File: config.mk
export PLATFORM = ihp-sg13g2
export DESIGN_NAME = nt_misr_window_monitor_flat
export DESIGN_NICKNAME = d
export VERILOG_FILES = /design/src/rtl/nt_misr_window_monitor_if.sv /design/src/rtl/nt_misr_window_monitor.sv /design/src/flat_wrapper.sv
export SDC_FILE = /design/constraint.sdc
export NUM_CORES = 1
export LEC_CHECK = 0
export ABC_AREA = 0
export BUFFER_PORTS_ARGS = -buffer_cell sg13g2_buf_2
export CAP_MARGIN = 20
export CORE_AREA = 18 18 81 84
export DETAILED_ROUTE_END_ITERATION = 8
export DIE_AREA = 0 0 99 102
export PLACE_DENSITY = 0.7
export SKIP_CTS_REPAIR_TIMING = 1
export SLEW_MARGIN = 20
export SYNTH_ARGS = -nofsm -noshare
export SYNTH_HDL_FRONTEND = slang
export SYNTH_SLANG_ARGS = --single-unit
export TNS_END_PERCENT = 1
File: constraint.sdc
create_clock -name I1294_clk -period 1.4 [get_ports I1294_clk]
set_input_delay 0.14 -clock I1294_clk [delete_from_list [all_inputs] [get_ports I1294_clk]]
set_output_delay 0.14 -clock I1294_clk [all_outputs]
set_load 0.02 [all_outputs]
File: src/rtl/nt_misr_window_monitor_if.sv
// Bus bundle for nt_misr_window_monitor: stimulus/golden inputs and run status outputs.
// The master drives stimulus; the slave (the monitor) returns status and signature.
interface nt_misr_window_monitor_if #(
  parameter int WIDTH  = 8,
  parameter int WINDOW = 16
);
  localparam int CNT_W = $clog2(WINDOW + 1);

  logic             start;
  logic             stim_valid;
  logic [WIDTH-1:0] node_in;
  logic [WIDTH-1:0] golden;
  logic             busy;
  logic             done;
  logic             mismatch;
  logic [WIDTH-1:0] signature;
  logic [CNT_W-1:0] sample_cnt;

  modport master (
    output start, stim_valid, node_in, golden,
    input  busy, done, mismatch, signature, sample_cnt
  );

  modport slave (
    input  start, stim_valid, node_in, golden,
    output busy, done, mismatch, signature, sample_cnt
  );
endinterface

File: src/rtl/nt_misr_window_monitor.sv
// MISR-based window monitor: compresses WINDOW accepted node samples into a signature
// and compares it with a golden value, flagging divergence in a sticky mismatch bit.
module nt_misr_window_monitor #(
  parameter int               WIDTH  = 8,
  parameter int               WINDOW = 16,
  parameter logic [WIDTH-1:0] POLY   = 8'h1D,
  parameter logic [WIDTH-1:0] SEED   = '0
) (
  input logic                     I1294_clk,
  input logic                     I1301_rst,
  nt_misr_window_monitor_if.slave bus
);

  localparam int               CNT_W    = $clog2(WINDOW + 1);
  localparam logic [CNT_W-1:0] LAST_CNT = CNT_W'(WINDOW - 1);
  localparam logic [CNT_W-1:0] CNT_ONE  = CNT_W'(1);

  typedef enum logic [1:0] {
    IDLE  = 2'd0,
    RUN   = 2'd1,
    CHECK = 2'd2
  } state_e;

  state_e           state_q;
  logic [WIDTH-1:0] sig_q;
  logic [WIDTH-1:0] sig_d;
  logic [CNT_W-1:0] cnt_q;
  logic [CNT_W-1:0] cnt_d;
  logic             done_q;
  logic             mis_q;

  // One MISR step: shift left, fold the outgoing MSB back through POLY, absorb the sample.
  function automatic logic [WIDTH-1:0] misr_step(input logic [WIDTH-1:0] sig,
                                                 input logic [WIDTH-1:0] din);
    logic [WIDTH-1:0] fb;
    fb = sig[WIDTH-1] ? POLY : {WIDTH{1'b0}};
    return {sig[WIDTH-2:0], 1'b0} ^ fb ^ din;
  endfunction

  assign sig_d = misr_step(sig_q, bus.node_in);
  assign cnt_d = cnt_q + CNT_ONE;

  // Run controller: IDLE waits for start, RUN absorbs valid samples, CHECK grades the run.
  always_ff @(posedge I1294_clk) begin
    if (I1301_rst) begin
      state_q <= IDLE;
      sig_q   <= SEED;
      cnt_q   <= {CNT_W{1'b0}};
      done_q  <= 1'b0;
      mis_q   <= 1'b0;
    end else begin
      done_q <= 1'b0;
      case (state_q)
        IDLE: begin
          // stim_valid is deliberately not looked at here, even alongside start.
          if (bus.start) begin
            state_q <= RUN;
            sig_q   <= SEED;
            cnt_q   <= {CNT_W{1'b0}};
            mis_q   <= 1'b0;
          end
        end
        RUN: begin
          if (bus.stim_valid) begin
            sig_q <= sig_d;
            cnt_q <= cnt_d;
            if (cnt_q == LAST_CNT) begin
              state_q <= CHECK;
            end
          end
        end
        CHECK: begin
          mis_q   <= (sig_q != bus.golden);
          done_q  <= 1'b1;
          state_q <= IDLE;
        end
        default: begin
          state_q <= IDLE;
        end
      endcase
    end
  end

  assign bus.busy       = (state_q != IDLE);
  assign bus.done       = done_q;
  assign bus.mismatch   = mis_q;
  assign bus.signature  = sig_q;
  assign bus.sample_cnt = cnt_q;

endmodule

File: src/flat_wrapper.sv
// flat-port wrapper written by rule: the top's interface ports become plain ports
module nt_misr_window_monitor_flat 
#(
  parameter int               WIDTH  = 8,
  parameter int               WINDOW = 16,
  parameter logic [WIDTH-1:0] POLY   = 8'h1D,
  parameter logic [WIDTH-1:0] SEED   = '0
)
  (I1294_clk, I1301_rst, bus_start, bus_stim_valid, bus_node_in, bus_golden, bus_busy, bus_done, bus_mismatch, bus_signature, bus_sample_cnt);
  nt_misr_window_monitor_if #(.WIDTH(WIDTH), .WINDOW(WINDOW)) bus_i ();
  input logic I1294_clk;
  input logic I1301_rst;
  input wire logic [$bits(bus_i.start)-1:0] bus_start;
  input wire logic [$bits(bus_i.stim_valid)-1:0] bus_stim_valid;
  input wire logic [$bits(bus_i.node_in)-1:0] bus_node_in;
  input wire logic [$bits(bus_i.golden)-1:0] bus_golden;
  output wire logic [$bits(bus_i.busy)-1:0] bus_busy;
  output wire logic [$bits(bus_i.done)-1:0] bus_done;
  output wire logic [$bits(bus_i.mismatch)-1:0] bus_mismatch;
  output wire logic [$bits(bus_i.signature)-1:0] bus_signature;
  output wire logic [$bits(bus_i.sample_cnt)-1:0] bus_sample_cnt;
  assign bus_i.start = bus_start;
  assign bus_i.stim_valid = bus_stim_valid;
  assign bus_i.node_in = bus_node_in;
  assign bus_i.golden = bus_golden;
  assign bus_busy = bus_i.busy;
  assign bus_done = bus_i.done;
  assign bus_mismatch = bus_i.mismatch;
  assign bus_signature = bus_i.signature;
  assign bus_sample_cnt = bus_i.sample_cnt;
  nt_misr_window_monitor #(.WIDTH(WIDTH), .WINDOW(WINDOW), .POLY(POLY), .SEED(SEED)) u_core (.I1294_clk(I1294_clk), .I1301_rst(I1301_rst), .bus(bus_i));
endmodule
==> results of run 1 <==
[state kept, by name, summed over array words and instances, names as in the netlist]
register / flops
u_core.bus.signature: 8
u_core.bus.sample_cnt: 5
u_core.state_q: 2
u_core.bus.done: 1
u_core.bus.mismatch: 1
[area by class of cell]
class                   instances  area [um^2]
tie cells                      17          123
multi-input cells              73          804
clock buffers                   5         45.4
flip-flops and latches         17          833
clock inverters                 3         16.3
fillers                       242         1840
inverters                       3         16.3
repair buffers                 37          332
[final timing paths]
path	from	endpoint	slack (ps)	depth (start not counted)
worst min-delay path	I1301_rst	u_core.bus.sample_cnt[4]	130	2
worst max-delay path	u_core.state_q[0]	u_core.bus.signature[0]	390	5
worst min register to register	u_core.bus.mismatch	u_core.bus.mismatch	310	2
worst max register to register	u_core.state_q[0]	u_core.bus.signature[0]	390	5
[metrics by stage]
stage	instance area (um^2)	instances	power, mW	hold WS, ps	utilization (%)
after CTS	2170	155	0.970	116	54.1
after global placement	2110	147	0.788	299	52.6
after global routing	2170	155	1.01	104	54.1
final	2170	155	0.964	125	54.1
after detailed placement	2110	147	0.790	301	52.6
after floorplan	1800	112	0.749	204	-
[where the power goes]
part	total [mW]	internal [mW]	switching, mW
Combinational	0.101	0.0493	0.0516
Sequential	0.680	0.668	0.0115
Clock	0.184	0.0772	0.106
[placed cells by master (no fill, tap or decap)]
| cell type | synthesis | final |
|---|---|---|
| a21oi_1 | 4 | 4 |
| a22oi_1 | 8 | 8 |
| and2_1 | 4 | 4 |
| and3_2 | 1 | 1 |
| buf_1 | 1 | 2 |
| buf_2 | 0 | 40 |
| dfrbpq_1 | 17 | 17 |
| inv_1 | 3 | 6 |
| mux2_1 | 1 | 1 |
| mux2_2 | 1 | 1 |
| nand2_1 | 2 | 2 |
| nand2_2 | 1 | 1 |
| nand2b_1 | 1 | 1 |
| nand3_1 | 3 | 3 |
| nand4_1 | 4 | 4 |
| nor2_1 | 13 | 13 |
| nor2_2 | 1 | 1 |
| nor3_1 | 3 | 3 |
| o21ai_1 | 3 | 3 |
| or2_1 | 1 | 1 |
| tiehi | 1 | 17 |
| xnor2_1 | 17 | 17 |
| xor2_1 | 5 | 5 |
[critical path, cell delays in order, from the launching register on]
cell and delay (ps):
dfrbpq_1 270, mux2_2 240, nand2_2 50, buf_1 160
a22oi_1 110, nor2_1 60
[logic make-up (layout without fill, tap and decap cells)]
kind of cell	Yosys count	after routing	synth area share (%)
buffers and inverters	5	48	2.27
AND/OR/NAND/NOR	34	34	17.6
XOR/XNOR	22	22	19.0
flip-flops	17	17	49.5
other	1	17	0.432
multiplexers	2	2	2.27
AO/OA/AOI/OAI	15	15	8.94
[routing by layer]
layer	routed length, um	up-vias
Metal1	-	438
Metal2	2100	329
Metal3	1160	10
Metal4	24	0
Metal5	0	-
==> metrics, run 1 <==
GRT busiest layer Metal2; H-tree levels 2; Area Overhead vs Synth 29.0%; Synth cell types 23; Startpoint Class register; min setup slack post-route between 300 and 400 ps; clock buffer depth 2; drt first pass iters 4; final setup violation count 0; IO buf count 35; Clock transition at path regs approximately 60 ps; Worst-Margin Slew about 210 ps; pin count of the biggest net entering global routing 9; RSZ-0062 raised after global routing no; CTS sink count 17; die width about 99 um; residual DRC count 0; fmax 992 MHz; antenna violations before repair 0; Slew headroom between 90 and 100%; Crit Path Category reg2reg; pwr dens around 440 mW/mm^2; Leak around 120 nW; fin. max-slew vios 0; worst min-delay path class in2reg; Synth top area share between 40% and 50%; CTS tree done; pre-CTS setup slack ~420 ps; Vias between 700 and 800; GRT Residual Overflow 0; wire per inst ~21 um; Total GRT Usage under 10%; total wire length around 3300 um; Layout Nets ~170; synth cell count leaders dfrbpq_1, xnor2_1, nor2_1, a22oi_1, xor2_1; CP endpoint kind register; vias per inst 5.01; Metal3 GRT Util approximately 6.3%; core area roughly 0.0040 mm^2; share of layout cells above drive strength 1 between 20% and 30%; Initial DRC Count 38; Final Cycle Share between 70% and 80%; max-fanout violation count 0; Core Rows 17; minimum clock period ~1000 ps; most common flop cell mapped by yosys dfrbpq_1; Synth Cell Area around 0.0017 mm^2; Starting Density 41.9%; register area share after synthesis about 50%; IO Pins 36; setup_tns 0 ps; Syn Area/Cell 17.5 um^2; maximum vdd ir drop a little under 5 mV; Synth area leaders dfrbpq_1, xnor2_1, nor2_1; final hold violation count 0; first-pass GRT wire length between 5000 and 6000 um; clock skew approximately 5.2 ps; Root Driver buf_2; vias in the first global route ~800; critical path fanouts, max 8; Max Cap Viol 0; Worst EP arrival 1080 ps; Syn Inst Count 96; Antenna Nets Post-Route 0; Num CTS Buffers 5; outcome finished clean; Antenna Cells 0; Clk Latency, worst-skew pair about 180 ps; Metal2 Usage GRT approximately 14%; Yosys reg bits 17; Die H between 100 and 150 um; GRT Metal4 Usage 0%; Tap Cells 0; Worst EP required 1470 ps; die area between 0.01 and 0.015 mm^2; hpwl dp 2710 um; post-synth top area cell dfrbpq_1; Ys Warns 1; routability congestion estimate about 0.51
Power figures use the tool's default switching activity.
==> run 2: changes to the inputs <==
Clock period 1.4 ns to 1.05 ns, I/O delays scaled along.
==> metrics, run 2 (synthesis gave the netlist of run 1 again) <==
outcome finished clean; Final Cycle Share 90.6% (+19 points); Total GRT Usage 5.20% (+0.35 points); Worst EP arrival 1010 ps (-70 ps); core area 0.00401 mm^2 (unchanged); Clock transition at path regs 60 ps (about the same); CP endpoint kind register; share of layout cells above drive strength 1 29.3% (+0.91 points); Die H 102 um (unchanged); wire per inst 22.6 um (+6.6%); Metal2 Usage GRT 15.0% (+1.2 points); Crit Path Category reg2reg; fin. max-slew vios 0 (unchanged); RSZ-0062 raised after global routing no; slowest stage delay, CP 230 ps (-40 ps); IO Pins 36 (unchanged); drt first pass iters 4 (unchanged); vias in the first global route 841 (+2.9%); Antenna Cells 0 (unchanged); clock skew 12.6 ps (+7.35 ps); Gate power share 10.7% (+0.2 points); Core Rows 17 (unchanged); Metal3 GRT Util 6.65% (+0.33 points); register share of total power 69.0% (-1.5 points); Initial DRC Count 36 (-5.3%); CTS tree done; Antenna Nets Post-Route 0 (unchanged); first-pass GRT wire length 5540 um (+6.7%); critical path fanouts, max 8 (unchanged); final setup violation count 0 (unchanged); setup_tns 0 ps (unchanged); pwr dens 598 mW/mm^2 (+35%); Worst-Margin Slew 173 ps (-38.3 ps); clock share of power 20.2% (+1.2 points); most frequent cells in the layout buf_2, xnor2_1, tiehi; Root Driver buf_2; maximum vdd ir drop 7.91 mV (+64%); hpwl dp 2880 um (+6.2%); Slew headroom 93.1% (+1.5 points); Final Core Density 54.6% (+0.45 points); Clk Latency, worst-skew pair 190 ps (about the same); fin cells 157 (+1.3%); final hold violation count 0 (unchanged); Tap Cells 0 (unchanged); Internal 1.06 mW (+33%); placement-stage cell area 0.00212 mm^2 (+0.77%); Sw Share 18.9% (+1.4 points); die area 0.0101 mm^2 (unchanged); most common cell after layout, fill and taps aside buf_2; minimum clock period 952 ps (-56.5 ps); antenna violations before repair 0 (unchanged); Layout Nets 176 (+1.1%); GRT Metal4 Usage 0% (unchanged); routability congestion estimate 0.510 (+0.14%); max-fanout violation count 0 (unchanged); CTS sink count 17 (unchanged); Worst EP required 1100 ps (-370 ps); worst min-delay path class in2reg; fmax 1050 MHz (+5.9%); switching pwr 248 uW (+46%); crit-path cells mux2_2, nand2_2, buf_2, a22oi_1, nor2_1; Area Overhead vs Synth 30.1%; IO buf count 35 (unchanged); pin count of the biggest net entering global routing 9 (unchanged); max reg flops 8 (unchanged); Max Cap Viol 0 (unchanged); delay-heaviest family, CP flip-flops; final instance area 0.00219 mm^2 (+0.84%); CP max stage cell dfrbpq_2; residual DRC count 0 (unchanged); die width 99 um (unchanged); Vias 804 (+3.5%); clock buffer depth 2 (unchanged); Startpoint Class register; Num CTS Buffers 5 (unchanged); Placed Cells 149 (+1.4%); Fin Hold WS 89.4 ps (-36.0 ps); Leak 125 nW (+1.3%); total wire length 3540 um (+8.0%); WP buf/inv 1 (unchanged); H-tree levels 2 (unchanged); Starting Density 41.9% (unchanged); vias per inst 5.12 (+2.2%); GRT busiest layer Metal2; GRT Residual Overflow 0 (unchanged)
==> run 2: cell count changes in the layout (fill, tap and decap cells not counted), sizes merged <==
| cell | delta |
|---|---|
| buf | +2 |
==> run 2: through the flow <==
stage | setup slack (ps) | power (mW)
finish | 98.2 | 1.31
global route | 16.3 | 1.36
CTS | 54.9 | 1.31
detailed placement | 82.0 | 1.06
global placement | 154 | 1.05
floorplan | 152 | 0.999
==> run 2: final timing paths <==
path                     startpoint                        to  slack, ps  depth (start not counted)
hold reg to reg   u_core.state_q[0]         u_core.state_q[1]        310                          2
hold / removal            I1301_rst  u_core.bus.sample_cnt[4]         90                          2
setup reg to reg  u_core.state_q[0]   u_core.bus.signature[3]        100                          5
setup / recovery  u_core.state_q[0]   u_core.bus.signature[3]        100                          5
==> run 2: cell type report <==
| class | count | area, um^2 |
|---|---|---|
| repair buffers | 39 | 348 |
| fillers | 225 | 1820 |
| tie cells | 17 | 123 |
| inverters | 3 | 16.3 |
| multi-input cells | 73 | 804 |
| flip-flops and latches | 17 | 835 |
| clock buffers | 5 | 45.4 |
| clock inverters | 3 | 16.3 |
==> run 2: power groups by stage <==
| stage | Clock, mW | Sequential [mW] | Combinational (mW) |
|---|---|---|---|
| finish | 0.265 | 0.904 | 0.140 |
| global route | 0.305 | 0.903 | 0.156 |
| CTS | 0.271 | 0.903 | 0.139 |
| detailed placement | 0 | 0.918 | 0.139 |
| global placement | 0 | 0.918 | 0.135 |
| floorplan | 0 | 0.923 | 0.0755 |
==> run 2: per-layer routing <==
metal / part of all wire (%) / vias up / wire, um
Metal3: 35 / 10 / 1230
Metal4: 1.1 / 0 / 39
Metal5: 0 / - / 0
Metal1: - / 442 / -
Metal2: 64 / 352 / 2280
==> run 2: worst register-to-register path, delay by kind of cell, from the launching register on <==
| kind | cells | stage delay [ps] |
|---|---|---|
| AOI/OAI and AO/OA | 1 | 100 |
| buffers and inverters | 1 | 130 |
| DFF | 1 | 230 |
| muxes | 1 | 220 |
| and+or+nand+nor | 2 | 150 |
==> run 3: changes to the inputs <==
Settings changed: SETUP_SLACK_MARGIN set to 0.1.
==> metrics, run 3 (synthesis gave the netlist of run 1 again) <==
residual DRC count 0 (unchanged); Fin Hold WS 88.1 ps (-1.34 ps); Clock transition at path regs 60 ps (about the same); antenna violations before repair 0 (unchanged); fmax 1140 MHz (+8.2%); RSZ-0062 raised after global routing yes; most frequent cells in the layout buf_2, xnor2_1, tiehi; Num CTS Buffers 5 (unchanged); Leak 125 nW (-0.29%); crit-path cells mux2_2, nand2_2, buf_4, a22oi_1, nor2_2; die width 99 um (unchanged); drt first pass iters 4 (unchanged); Crit Path Category reg2reg; total wire length 3560 um (+0.31%); pwr dens 594 mW/mm^2 (-0.66%); share of layout cells above drive strength 1 30.4% (+1.1 points); Startpoint Class register; most common cell after layout, fill and taps aside buf_2; critical path fanouts, max 8 (unchanged); GRT Residual Overflow 0 (unchanged); Root Driver buf_2; Tap Cells 0 (unchanged); Crit. Startpoint u_core.state_q[0]; IO Pins 36 (unchanged); Worst EP arrival 940 ps (-70 ps); delay-heaviest family, CP flip-flops; final setup violation count 0 (unchanged); wire per inst 22.5 um (-0.32%); WL Metal4 54 um (+38%); routability congestion estimate 0.510 (unchanged); Antenna Cells 0 (unchanged); Worst EP required 1110 ps (about the same); die area 0.0101 mm^2 (unchanged); vias per inst 5.21 (+1.7%); FF-to-FF End u_core.bus.signature[3]; CTS tree done; detailed-routing wirelength on Metal2 2260 um (-0.53%); Core Rows 17 (unchanged); max-fanout violation count 0 (unchanged); WP buf/inv 1 (unchanged); Max Cap Viol 0 (unchanged); vias in the first global route 841 (unchanged); Antenna Nets Post-Route 0 (unchanged); worst min-delay path class in2reg; Final Cycle Share 83.8% (-6.9 points); reg-to-reg critical path startpoint u_core.state_q[0]; maximum vdd ir drop 5.08 mV (-36%); Vias 823 (+2.4%); CP max stage cell dfrbpq_2; minimum clock period 880 ps (-72.1 ps); Initial DRC Count 46 (+28%); Layout Nets 177 (+0.57%); setup_tns 0 ps (unchanged); Clk Latency, worst-skew pair 190 ps (about the same); Die H 102 um (unchanged); Metal3 WL post-DR 1240 um (+0.65%); R2R depth 5 (unchanged); hpwl dp 2880 um (unchanged); CTS sink count 17 (unchanged); Worst-Margin Slew 173 ps (-0.860 ps); fin. max-slew vios 0 (unchanged); Starting Density 41.9% (unchanged); clock skew 11.5 ps (-1.08 ps); H-tree levels 2 (unchanged); core area 0.00401 mm^2 (unchanged); slowest stage delay, CP 210 ps (-20 ps); FF-to-FF setup slack 170 ps (+70 ps); Total GRT Usage 5.20% (unchanged); clock buffer depth 2 (unchanged); Critical Path End u_core.bus.signature[3]; IO buf count 35 (unchanged); final hold violation count 0 (unchanged); first-pass GRT wire length 5540 um (unchanged); pin count of the biggest net entering global routing 9 (unchanged); CP endpoint kind register; max reg flops 8 (unchanged); Slew headroom 93.1% (about the same); Area Overhead vs Synth 31.2%; Crit path depth 5 (unchanged); outcome finished clean
## run 3: cell count changes in the layout (fill, tap and decap cells not counted), sizes merged
| cell | before | now |
|---|---|---|
| buf | 44 | 45 |
## run 3: per-layer routing
metal / track usage (%) / vias to the layer above / share of wire [%]
Metal3: 6.65 / 19 / 35
Metal5: 0 / - / 0
Metal4: 0 / 0 / 1.5
Metal2: 15.0 / 359 / 64
Metal1: - / 445 / -
## run 3: report_power, final
group          internal [mW]  switching (mW)
sequential             0.890          0.0125
clock                  0.103           0.160
combinational         0.0696          0.0751
total                   1.06           0.248
## run 3: worst min-delay path by stage
stage,start,to,slack [ps],cells after the start
after floorplan,I1301_rst,u_core.bus.done,170,1
after global placement,I1301_rst,u_core.bus.sample_cnt[4],290,2
after detailed placement,I1301_rst,u_core.bus.sample_cnt[4],290,2
after CTS,I1301_rst,u_core.bus.sample_cnt[4],80,2
after global routing,I1301_rst,u_core.bus.sample_cnt[4],70,2
final,I1301_rst,u_core.bus.sample_cnt[4],90,2
## run 3: final cells by class
type	instances	area [um^2]
repair buffers	40	361
multi-input cells	73	807
flip-flops and latches	17	835
tie cells	17	123
clock inverters	3	16.3
clock buffers	5	45.4
inverters	3	18.1
fillers	221	1800
## run 3: per-stage QoR
step	util [%]	instance area [um^2]	power [mW]	cells	worst slack [ps]
floorplan	-	1800	0.999	112	152
global placement	53.0	2120	1.05	149	154
detailed placement	53.0	2120	1.06	149	82.0
CTS	54.5	2190	1.31	157	54.9
global route	55.0	2210	1.37	158	96.5
finish	55.0	2210	1.31	158	170
